`src/rtl/cache_ctrl_pkg.sv`:
```
// Shared types for the cache refill path: scheduler state, port identifiers
// and the helper that sizes the byte offset within one cache line.
package cache_ctrl_pkg;

    typedef enum logic [1:0] {
        IDLE = 2'd0,
        BUSY = 2'd1,
        ACK  = 2'd2
    } refill_state_t;

    typedef logic port_id_t;

    localparam port_id_t PORT_ICACHE = 1'b0;
    localparam port_id_t PORT_DCACHE = 1'b1;

    // Number of low address bits that select a byte inside one line.
    function automatic int unsigned line_off_w(input int unsigned line_words,
                                               input int unsigned data_width);
        return $clog2(line_words * data_width / 8);
    endfunction

endpackage

```
`src/rtl/cache_rr_arb.sv`:
```
// Two-input round-robin arbiter.
// Ports: clk, reset_n (async active-low); req - request vector;
// advance - pulse to move priority; served - port just completed;
// gnt - combinational one-hot grant (zero when no request).
module cache_rr_arb
    import cache_ctrl_pkg::*;
(
    input  logic       clk,
    input  logic       reset_n,
    input  logic [1:0] req,
    input  logic       advance,
    input  port_id_t   served,
    output logic [1:0] gnt
);

    port_id_t prio;

    // Priority pointer: after a line completes, the other port goes first.
    always_ff @(posedge clk or negedge reset_n) begin
        if (!reset_n) begin
            prio <= PORT_ICACHE;
        end else if (advance) begin
            prio <= ~served;
        end
    end

    // Grant the priority port if it asks, otherwise the other one.
    always_comb begin
        gnt = 2'b00;
        if (req[prio]) begin
            gnt[prio] = 1'b1;
        end else if (req[~prio]) begin
            gnt[~prio] = 1'b1;
        end
    end

endmodule

```
`src/rtl/cache_refill_sched.sv`:
```
// Refill scheduler sharing one word-wide memory read port between the
// I-cache (port 0) and D-cache (port 1). Accepts a miss address, bursts
// LINE_WORDS single-word reads in ascending order, streams the returned
// words back tagged with port and index, then pulses a per-port ack.
// Ports:
//   clk, reset_n                - clock, async active-low reset
//   req_vld_i/req_rdy_o/req_addr_i - per-port miss handshake and address
//   ack_o                       - one-cycle line-complete pulse per port
//   fill_vld_o/port/idx/data    - returned words toward the caches
//   mem_req_o/mem_gnt_i/mem_addr_o - read request channel
//   mem_rvld_i/mem_rdata_i      - in-order read data channel
module cache_refill_sched
    import cache_ctrl_pkg::*;
#(
    parameter int unsigned ADDR_WIDTH = 32,
    parameter int unsigned DATA_WIDTH = 32,
    parameter int unsigned LINE_WORDS = 4
) (
    input  logic                          clk,
    input  logic                          reset_n,
    input  logic [1:0]                    req_vld_i,
    output logic [1:0]                    req_rdy_o,
    input  logic [2*ADDR_WIDTH-1:0]       req_addr_i,
    output logic [1:0]                    ack_o,
    output logic                          fill_vld_o,
    output logic                          fill_port_o,
    output logic [$clog2(LINE_WORDS)-1:0] fill_idx_o,
    output logic [DATA_WIDTH-1:0]         fill_data_o,
    output logic                          mem_req_o,
    input  logic                          mem_gnt_i,
    output logic [ADDR_WIDTH-1:0]         mem_addr_o,
    input  logic                          mem_rvld_i,
    input  logic [DATA_WIDTH-1:0]         mem_rdata_i
);

    localparam int unsigned IDX_W   = $clog2(LINE_WORDS);
    localparam int unsigned CNT_W   = IDX_W + 1;
    localparam int unsigned OFF_W   = line_off_w(LINE_WORDS, DATA_WIDTH);
    localparam int unsigned WORD_SH = $clog2(DATA_WIDTH / 8);
    localparam logic [ADDR_WIDTH-1:0] LINE_MASK =
        ~((ADDR_WIDTH'(1) << OFF_W) - ADDR_WIDTH'(1));

    refill_state_t         state_q, state_d;
    port_id_t              port_q, port_d;
    logic [ADDR_WIDTH-1:0] base_q, base_d;
    logic [CNT_W-1:0]      iss_q, iss_d;
    logic [CNT_W-1:0]      ret_q, ret_d;

    logic [1:0]            gnt;
    logic                  advance;
    logic                  beat;
    logic [ADDR_WIDTH-1:0] sel_addr;

    cache_rr_arb u_arb (
        .clk     (clk),
        .reset_n (reset_n),
        .req     (req_vld_i),
        .advance (advance),
        .served  (port_q),
        .gnt     (gnt)
    );

    assign sel_addr = gnt[1] ? req_addr_i[2*ADDR_WIDTH-1:ADDR_WIDTH]
                             : req_addr_i[ADDR_WIDTH-1:0];

    // State and burst bookkeeping registers.
    always_ff @(posedge clk or negedge reset_n) begin
        if (!reset_n) begin
            state_q <= IDLE;
            port_q  <= PORT_ICACHE;
            base_q  <= '0;
            iss_q   <= '0;
            ret_q   <= '0;
        end else begin
            state_q <= state_d;
            port_q  <= port_d;
            base_q  <= base_d;
            iss_q   <= iss_d;
            ret_q   <= ret_d;
        end
    end

    // Next-state and output decode.
    always_comb begin
        state_d     = state_q;
        port_d      = port_q;
        base_d      = base_q;
        iss_d       = iss_q;
        ret_d       = ret_q;
        req_rdy_o   = 2'b00;
        ack_o       = 2'b00;
        fill_vld_o  = 1'b0;
        mem_req_o   = 1'b0;
        mem_addr_o  = '0;
        advance     = 1'b0;
        beat        = 1'b0;

        case (state_q)
            IDLE: begin
                // Gated by reset so no ready is offered while held in reset.
                req_rdy_o = reset_n ? gnt : 2'b00;
                beat      = |(req_vld_i & req_rdy_o);
                if (beat) begin
                    port_d  = req_rdy_o[1] ? PORT_DCACHE : PORT_ICACHE;
                    base_d  = sel_addr & LINE_MASK;
                    iss_d   = '0;
                    ret_d   = '0;
                    state_d = BUSY;
                end
            end
            BUSY: begin
                mem_req_o  = (iss_q < CNT_W'(LINE_WORDS));
                mem_addr_o = base_q + (ADDR_WIDTH'(iss_q) << WORD_SH);
                if (mem_req_o && mem_gnt_i) begin
                    iss_d = iss_q + CNT_W'(1);
                end
                // Only responses to reads actually granted are accepted.
                if (mem_rvld_i && (ret_q < iss_q)) begin
                    fill_vld_o = 1'b1;
                    ret_d      = ret_q + CNT_W'(1);
                    if (ret_q == CNT_W'(LINE_WORDS - 1)) begin
                        state_d = ACK;
                    end
                end
            end
            ACK: begin
                ack_o[port_q] = 1'b1;
                advance       = 1'b1;
                state_d       = IDLE;
            end
            default: begin
                state_d = IDLE;
            end
        endcase
    end

    assign fill_port_o = port_q;
    assign fill_idx_o  = fill_vld_o ? ret_q[IDX_W-1:0] : '0;
    assign fill_data_o = fill_vld_o ? mem_rdata_i : '0;

endmodule

```
`config.mk`:
```
export PLATFORM = asap7
export DESIGN_NAME = cache_refill_sched
export DESIGN_NICKNAME = d
export VERILOG_FILES = /design/src/rtl/cache_ctrl_pkg.sv /design/src/rtl/cache_rr_arb.sv /design/src/rtl/cache_refill_sched.sv
export SDC_FILE = /design/constraint.sdc
export NUM_CORES = 1
export LEC_CHECK = 0
export ABC_AREA = 1
export BUFFER_PORTS_ARGS = -buffer_cell BUFx4_ASAP7_75t_R
export CORE_UTILIZATION = 47
export CORNER = BC
export CTS_BUF_LIST = BUFx4_ASAP7_75t_R BUFx8_ASAP7_75t_R
export DETAILED_ROUTE_END_ITERATION = 8
export GPL_TIMING_DRIVEN = 1
export PLACE_DENSITY = 0.81
export SKIP_LAST_GASP = 1
export SYNTH_ARGS = -nofsm -noshare
export SYNTH_HDL_FRONTEND = slang
export SYNTH_SLANG_ARGS = --single-unit
```
`constraint.sdc`:
```
# times in ps, capacitances in fF
create_clock -name clk -period 200 [get_ports clk]
set_input_delay 50 -clock clk [delete_from_list [all_inputs] [get_ports clk]]
set_output_delay 50 -clock clk [all_outputs]
set_load 1 [all_outputs]
```
# Yosys cells after proc, flatten, opt, wreduce, memory -nomap -nowiden
# Cells that the tools add are included.
totals:
  register_bits: 38
  inputBits: 102
  output_inout_bits: 73
  elab_cells: 72
classes:
  n_addsub: 3
  n_lt_le_gt_ge: 8
  n_eq_ne: 7
  mux: 33
  bitwise: 3
  n_reduce_logical: 12
ops:
  columns: ["operator", "n"]
  rows:
  - ["2-to-1 mux 32 bit", 3]
  - ["adder 32 x 5 -> 32 bit", 1]
  - ["2-to-1 mux 2 bit", 9]
  - ["2-to-1 mux 1 bit", 12]
  - ["one-hot mux 3 bit (2 select lines)", 2]
  - ["2-to-1 mux 3 bit", 3]
  - ["AND reduction 3 bit", 3]
  - ["!= test 2 bit (second input constant)", 4]
  - ["adder 3 x 1 -> 3 bit (second input constant)", 2]
  - ["< comparator 1 x 2 -> 1 bit (second input constant)", 3]
  - ["logical AND 1 bit", 5]
  - ["one-hot mux 2 bit (2 select lines)", 1]
  - ["demux 1 bit (select 1 bit)", 3]
  - ["== test 3 x 2 -> 1 bit (second input constant)", 1]
  - [">= comparator 1 bit (second input constant)", 3]
  - ["< comparator 3 bit", 1]
  - ["< comparator 3 bit (second input constant)", 1]
  - ["AND 2 bit", 1]
  - ["== test 2 x 1 -> 1 bit (second input constant)", 1]
  - ["== test 2 bit (second input constant)", 1]
  - ["logical NOT 2 bit", 1]
  - ["inverter 1 bit", 2]
  - ["AND reduction 2 bit", 1]
  - ["nonzero test 2 bit", 1]
  - ["OR reduction 2 bit", 1]

# Logic depth before layout (Yosys ltp)
# Gate-level depths: netlist (run 1).
depth:
  word_depth: 12
  ltp_mapped: 8
  mapped_depth_nobuf: 8

# Modules after synthesis
# Synthesis (run 1) repeated with hierarchy kept, for this count alone.
unflattened:
  hier_cells: 467
  area_unflattened_um2: 52.357
modules_own_cells:
  columns: ["mod", "n_inst", "cells_per_inst", "area_per_inst_um2", "seq_area_each_um2"]
  rows:
  - ["cache_refill_sched", 1, 455, 51.059, 14.026]
  - ["cache_rr_arb", 1, 12, 1.298, 0.379]

# Worst setup path before layout (run 1)
# OpenSTA, ideal clock, no wires.
synth_timing:
  path_kind: "flip-flop to output port"
  from: "register base_q[15]"
  to: "output mem_addr_o[30]"
  arrival_ps: 165.9
  required_ps: 150.0
  slack_ps: -15.9
  stages_incl_launch_ff: 8
  path_cell_list: "DFFASRHQNx1 NOR2x1 NAND2x1 NOR2x1 NAND2x1 NOR2x2 NOR2x1 AND2x4"
synth_between:
  elab_chain_len: 2
synth_rtl:
  columns: ["item", "line", "rtl"]
  rows:
  - ["from (decl)", "cache_refill_sched.sv:45", "logic [ADDR_WIDTH-1:0] base_q, base_d;"]
  - ["from (signal assigned)", "cache_refill_sched.sv:77", "base_q <= base_d;"]
  - ["adder 32 x 5 -> 32 bit", "cache_refill_sched.sv:113", "mem_addr_o = base_q + (ADDR_WIDTH'(iss_q) << WORD_SH);"]
  - ["2-to-1 mux 32 bit", "cache_refill_sched.sv:98", "case (state_q)"]
  - ["to (decl)", "cache_refill_sched.sv:31", "output logic [ADDR_WIDTH-1:0] mem_addr_o,"]
# No other way between the ends.

# Final worst setup path (run 1)
layout_timing:
  from: "register iss_q[2]"
  to: "output fill_data_o[1]"
layout_between:
  elab_chain_len: 5
layout_rtl:
  columns: ["item", "line", "rtl"]
  rows:
  - ["from (decl)", "cache_refill_sched.sv:46", "logic [CNT_W-1:0] iss_q, iss_d;"]
  - ["from (signal assigned)", "cache_refill_sched.sv:78", "iss_q <= iss_d;"]
  - ["< comparator 3 bit", "cache_refill_sched.sv:118", "if (mem_rvld_i && (ret_q < iss_q)) begin"]
  - ["logical AND 1 bit", "cache_refill_sched.sv:118", null]
  - ["2-to-1 mux 1 bit", "cache_refill_sched.sv:118", null]
  - ["2-to-1 mux 1 bit", "cache_refill_sched.sv:98", null]
  - ["2-to-1 mux 32 bit", "cache_refill_sched.sv:139", "assign fill_data_o = fill_vld_o ? mem_rdata_i : '0;"]
  - ["to (decl)", "cache_refill_sched.sv:28", "output logic [DATA_WIDTH-1:0] fill_data_o,"]
# No other way between the ends.

==> results.yml, run 1 <==
sta:
  rsz0062_at_grt: "yes"
  tightest_slew_ps: 103.6
  clock_skew_ps: 2.726
  period_share: 1.353
  report.final.slew_viol_count: 0
  setup_tns_ps: -4052
  layout_setup_ws_ps: -70.54
  hold_viol: 0
  setup_viol: 71
  slew_headroom: 0.6763
  fin_crit_ps: 270.5
  fmax_ghz: 3.696
finish:
  fin_util: 0.7843
  drive_above_1_share: 0.4664
  mostFrequentLayoutCells: "NOR2x1 (117), BUFx4 (113), BUFx3 (103)"
  final_common_cell: "NOR2x1"
  num-nets-final: 890
  area_growth_pct: 61.80
  diodes: 0
yosys:
  synthXorXnorAreaFrac: 0
  synth-seq-area-share: 0.2626
  synth_comb_area_leader: "simple AND/OR/NAND/NOR gates"
  postSynthAreaPerCell_um2: 0.1138
  yosys.area_share.adder: 0
  yosysWarnings: 1
  ys_types: 29
  synth-seq-cells: 38
  synth-main-ff-cell: "DFFASRHQNx1"
  synthArstFlopShare: 1.000
  synth_compound_area_frac: 0.1871
  syn_area_um2: 54.85
  syn_inst: 482
  synthSimpleGateAreaFrac: 0.4553
detailed_routing:
  drcViolationCount: 0
  drt-total-wl_um: 1485
  routed-via-count: 5190
  vias_per_cell: 5.986
  dr.pass1.iters: 4
  final_antenna_net_count: 0
  first_iter_violations: 138
  wire_per_inst_um: 1.713
global_route:
  grt.overflow.total: 0
  grt_max_degree: 39
  grtUsageTotal: 0.1046
  grt_pass1_wl_um: 2256
  grt_pass1_vias: 4898
min_path:
  hold_path.class: "in2reg"
place:
  gp_congestion: 0.5997
  io_buffer_count: 164
  hpwl_um: 1140
floorplanning:
  ioPinCount: 175
  dieHeight_um: 12.80
  die_area_um2: 163.9
  start_util: 0.4847
  die_w_um: 12.80
  core_area_um2: 113.2
  rows: 39
clocking:
  root_buffer: "BUFx4"
  numCtsBuffers: 5
  cts_htree_levels: 2
  clkLatencyLatePin_ps: 42
  clockBufferDepth: 2
  numClockSinks: 38
  cts_hold_buf: 0
  cts_tree: "built"
  clk_pin_slew_ps: 18
worst_setup_path:
  critical_path_class: "reg2out"
  cp-start-kind: "flip-flop"
  worstPathArrival_ps: 221
  crit_fanout: 7
  worstPathRequired_ps: 150
  reg2reg_slack_ps: -2
  end_kind: "primary output"
run_status:
  violations: "negative setup slack"
  status: "finished with violations"
power_and_ir_drop:
  p_leak_nw: 57.76
  power_density_mw_per_mm2: 36460
  vdd_drop_max_uv: 18620
job:
  drv_cap: 0
## sequential cells by signal (all words and copies together) (netlist names)
| name | cells |
|---|---|
| fill_port_o | 1 |
| u_arb.prio | 1 |
| base_q | 28 |
| iss_q | 3 |
| state_q | 2 |
| ret_q | 3 |
## cell type report
class	count	area, um2
inverters	54	2.639
clock buffers	7	0.7873
well taps	78	2.274
fillers	540	24.41
multi-input cells	360	36.68
repair buffers	289	30.15
tie cells	40	1.750
flip-flops and latches	38	14.41
clock inverters	1	0.05832
## synth_stat cells (all sizes together), types with 2 or more instances
| cell | count | area share |
|---|---|---|
| AND2 | 5 | 0.0090 |
| AND3 | 46 | 0.11 |
| AO21 | 61 | 0.098 |
| AOI21 | 12 | 0.026 |
| BUF | 28 | 0.048 |
| DFFASRHQN | 38 | 0.26 |
| INV | 54 | 0.045 |
| NAND2 | 72 | 0.12 |
| NAND3 | 2 | 0.0058 |
| NOR2 | 125 | 0.20 |
| NOR3 | 3 | 0.0088 |
| OA21 | 13 | 0.024 |
| OAI21 | 15 | 0.032 |
| OAI22 | 2 | 0.0053 |
| OR3 | 2 | 0.0032 |
## final timing paths
check | cells after the start | from | end
min in group asynchronous | 2 | reset_n | base_q[19]
max in group asynchronous | 2 | reset_n | base_q[15]
min reg2reg | 2 | u_arb.prio | u_arb.prio
min | 3 | mem_gnt_i | iss_q[2]
max | 8 | iss_q[2] | fill_data_o[1]
max reg2reg | 12 | iss_q[2] | ret_q[0]
## cell families after synthesis
logic type      after synthesis
simple gates                256
compound gates              104
buf+inv                      82
flops                        38
other cells                   2
## where the power goes
group / leakage (nW) / internal (mW) / switching, mW / total, mW
Combinational: 52.8 / 1.36 / 1.07 / 2.43
Sequential: 4.32 / 0.468 / 0.144 / 0.612
Clock: 0.641 / 0.0956 / 0.0961 / 0.192
## timing repair
item | in CTS | in global routing
gates cloned | 3 | 3
resized for setup | 63 | 66
setup endpoints to repair | 70 | 70
pin swaps | 44 | 55
setup buffers | 24 | 17
## routing by layer
metal	wire, um	GRT usage
M2	518	0.2384
M3	740	0.2095
M4	186	0.03692
M5	40	0.02558
M6	0	0
M7	0	0
## worst max-delay path: stages (launching register included)
cell and delay, ps:
DFFASRHQNx1 52, BUFx3 21, INVx3 8, OAI21x1 10, AOI21x1 13, BUFx6f 18
BUFx6f 16, AND3x1 18, BUFx4 18
## metrics by stage
step	total power [mW]	cell area, um2	hold WS, ps	cells	setup WS (ps)
3_5_place_dp	2.693	80.53	53.35	816	-26.39
5_1_grt	3.344	88.75	31.79	867	-77.31
2_1_floorplan	1.891	56.53	33.10	520	-9.897
6_report	3.236	88.75	33.26	867	-70.54
4_1_cts	3.066	85.22	31.41	849	-70.62
3_3_place_gp	2.670	80.53	53.06	816	-24.26
Note: power is estimated with default switching activity, not from simulation.
==> run 2: changes to the inputs <==
--- a/config.mk
+++ b/config.mk
@@ -7,12 +7,12 @@
 export LEC_CHECK = 0
 export ABC_AREA = 1
 export BUFFER_PORTS_ARGS = -buffer_cell BUFx4_ASAP7_75t_R
-export CORE_UTILIZATION = 47
+export CORE_UTILIZATION = 50
 export CORNER = BC
 export CTS_BUF_LIST = BUFx4_ASAP7_75t_R BUFx8_ASAP7_75t_R
 export DETAILED_ROUTE_END_ITERATION = 8
 export GPL_TIMING_DRIVEN = 1
-export PLACE_DENSITY = 0.81
+export PLACE_DENSITY = 0.82
 export SKIP_LAST_GASP = 1
 export SYNTH_ARGS = -nofsm -noshare
 export SYNTH_HDL_FRONTEND = slang
==> constraint.sdc (replaced) <==
# times in ps, capacitances in fF
create_clock -name clk -period 300 [get_ports clk]
set_input_delay 75 -clock clk [delete_from_list [all_inputs] [get_ports clk]]
set_output_delay 75 -clock clk [all_outputs]
set_load 1 [all_outputs]
==> run 2 against run 1 <==
The run still ends with negative setup slack unresolved. Clock power decreased by 23%. Combinational power is 45% lower. Sequential cell count stayed put. Register-to-register slack gained 110 ps. Core utilization down 3.7 points. Wire length down 11%. Critical path depth shrank 1. Sequential share of layout area is 1.8 points higher. Die area decreased by 5.1%. Worst hold slack improved by 19 ps. Highest routed layer unchanged.
==> results.yml, run 2 (same netlist as run 1, synthesis figures left out) <==
power_and_ir_drop:
  p_leak_nw: 47.01
  vdd_drop_max_uv: 9903
  power_density_mw_per_mm2: 23820
  finalPower_mw: 1.903
floorplanning:
  ioPinCount: 175
  dieHeight_um: 12.47
  die_area_um2: 155.6
  rows: 38
  die_w_um: 12.47
  core_area_um2: 106.9
  start_util: 0.5130
clocking:
  clk_pin_slew_ps: 18
  numCtsBuffers: 5
  cts_tree: "built"
  clockBufferDepth: 2
  clkLatencyLatePin_ps: 41
  root_buffer: "BUFx4"
  numClockSinks: 38
  cts_hold_buf: 0
  cts_htree_levels: 2
finish:
  diodes: 0
  num-nets-final: 825
  nFillCells: 576
  mostFrequentLayoutCells: "BUFx4 (162), NOR2x1 (120), NAND2x1 (67)"
  final_common_cell: "BUFx4"
  top_regs: "base_q: 28 flops, iss_q: 3 flops, ret_q: 3 flops"
  drive_above_1_share: 0.3923
  largest_reg_flops: 28
  area_growth_pct: 45.67
  max_flop_register: "base_q"
  stdcell_count: 800
worst_setup_path:
  end_kind: "primary output"
  rr_endpoint: "ret_q[1]"
  timing.rr.start: "state_q[0]"
  max_stage_delay_ps: 54
  reg2reg_depth: 6
  slowest_stage: "DFFASRHQNx1"
  reg2reg_slack_ps: 106
  worstPathArrival_ps: 225
  critical_path_class: "reg2out"
  cp-start-kind: "flip-flop"
  crit_fanout: 10
  worstPathRequired_ps: 225
  worstPathCellList: "BUFx3 -> INVx2 -> OAI21x1 -> AOI21x1 -> BUFx6f -> AND3x1 -> BUFx4"
run_status:
  status: "finished with violations"
  violations: "negative setup slack"
global_route:
  grtUsageTotal: 0.1009
  grt_pass1_vias: 4586
  grt_max_degree: 57
  grt_pass1_wl_um: 2056
  grt.overflow.total: 0
place:
  hpwl_um: 1054
  io_buffer_count: 164
  gp_congestion: 0.5850
  dp.cells: 744
sta:
  clock_skew_ps: 2.094
  tightest_slew_ps: 119.9
  fmax_ghz: 3.332
  report.final.slew_viol_count: 0
  period_share: 1.000
  setup_viol: 1
  fin_crit_ps: 300.1
  rsz0062_at_grt: "yes"
  fin_hold_ws_ps: 52.37
  layout_setup_ws_ps: -0.09713
  hold_viol: 0
  slew_headroom: 0.6254
detailed_routing:
  drcViolationCount: 0
  routedLengthm2_um: 467
  route.m3.wl_um: 608
  routed-via-count: 4845
  first_iter_violations: 110
  wire_per_inst_um: 1.653
  highest_layer: "M5"
  final_antenna_net_count: 0
  dr.pass1.iters: 4
  vias_per_cell: 6.056
  wl_m4_um: 199
  drt-total-wl_um: 1322
min_path:
  hold_path.class: "in2async"
job:
  drv_cap: 0
==> run 2: where the power goes <==
part | switching [mW] | internal [mW] | total [mW] | leakage [nW]
Clock | 0.0631 | 0.0846 | 0.148 | 0.837
Sequential | 0.117 | 0.312 | 0.429 | 4.32
Combinational | 0.599 | 0.726 | 1.33 | 41.9
Total | 0.780 | 1.12 | 1.90 | 47.0
==> run 2: area by class of cell <==
class,instances,area (um2),share of cell area
clock buffer,8,1.035,0.01296
inverter,54,2.479,0.03102
multi-input combinational,360,35.55,0.4449
sequential,38,14.41,0.1803
tap,76,2.216,0.02774
tie,40,1.750,0.02190
timing repair buffer,224,22.47,0.2812
==> run 2: worst max-delay path by stage <==
stage	from	endpoint	slack [ps]	cells after the start
floorplan	base_q[15]	mem_addr_o[30]	59	7
global placement	mem_rvld_i	fill_data_o[15]	29	6
detailed placement	mem_rvld_i	fill_data_o[27]	28	6
CTS	iss_q[2]	fill_data_o[7]	-1	7
global route	iss_q[2]	fill_data_o[3]	-7	7
finish	iss_q[2]	fill_data_o[3]	-0.1	7
==> run 2: critical path: cells and delay by family (launching register included) <==
kind | cells | cell delay (ps)
flops | 1 | 54
buf+inv | 4 | 70
compound gates | 2 | 35
simple gates | 1 | 20
==> run 2: metal layers <==
| metal | vias to the layer above | track usage |
|---|---|---|
| M7 | - | 0 |
| M6 | 0 | 0 |
| M5 | 0 | 0.02599 |
| M4 | 56 | 0.04084 |
| M3 | 330 | 0.1996 |
| M2 | 2497 | 0.2280 |
| M1 | 1962 | - |
==> run 2: timing repair <==
action                     4_1_cts  5_1_grt
gates cloned                     0        1
gates resized for setup          2       14
setup endpoints to repair       44       44
setup buffers                   30       17
pin swaps                        6       23
hold endpoints to repair         0        0
==> run 2: through the flow <==
step	worst slack (ps)	TNS [ps]	utilization	instance area, um2
CTS	-1.322	-8.230	0.7281	77.86
detailed placement	27.75	0	0.6935	74.15
global placement	28.88	0	0.6935	74.15
floorplan	59.07	0	-	56.51
global route	-6.770	-125.1	0.7472	79.90
finish	-0.09713	-0.09713	0.7472	79.90
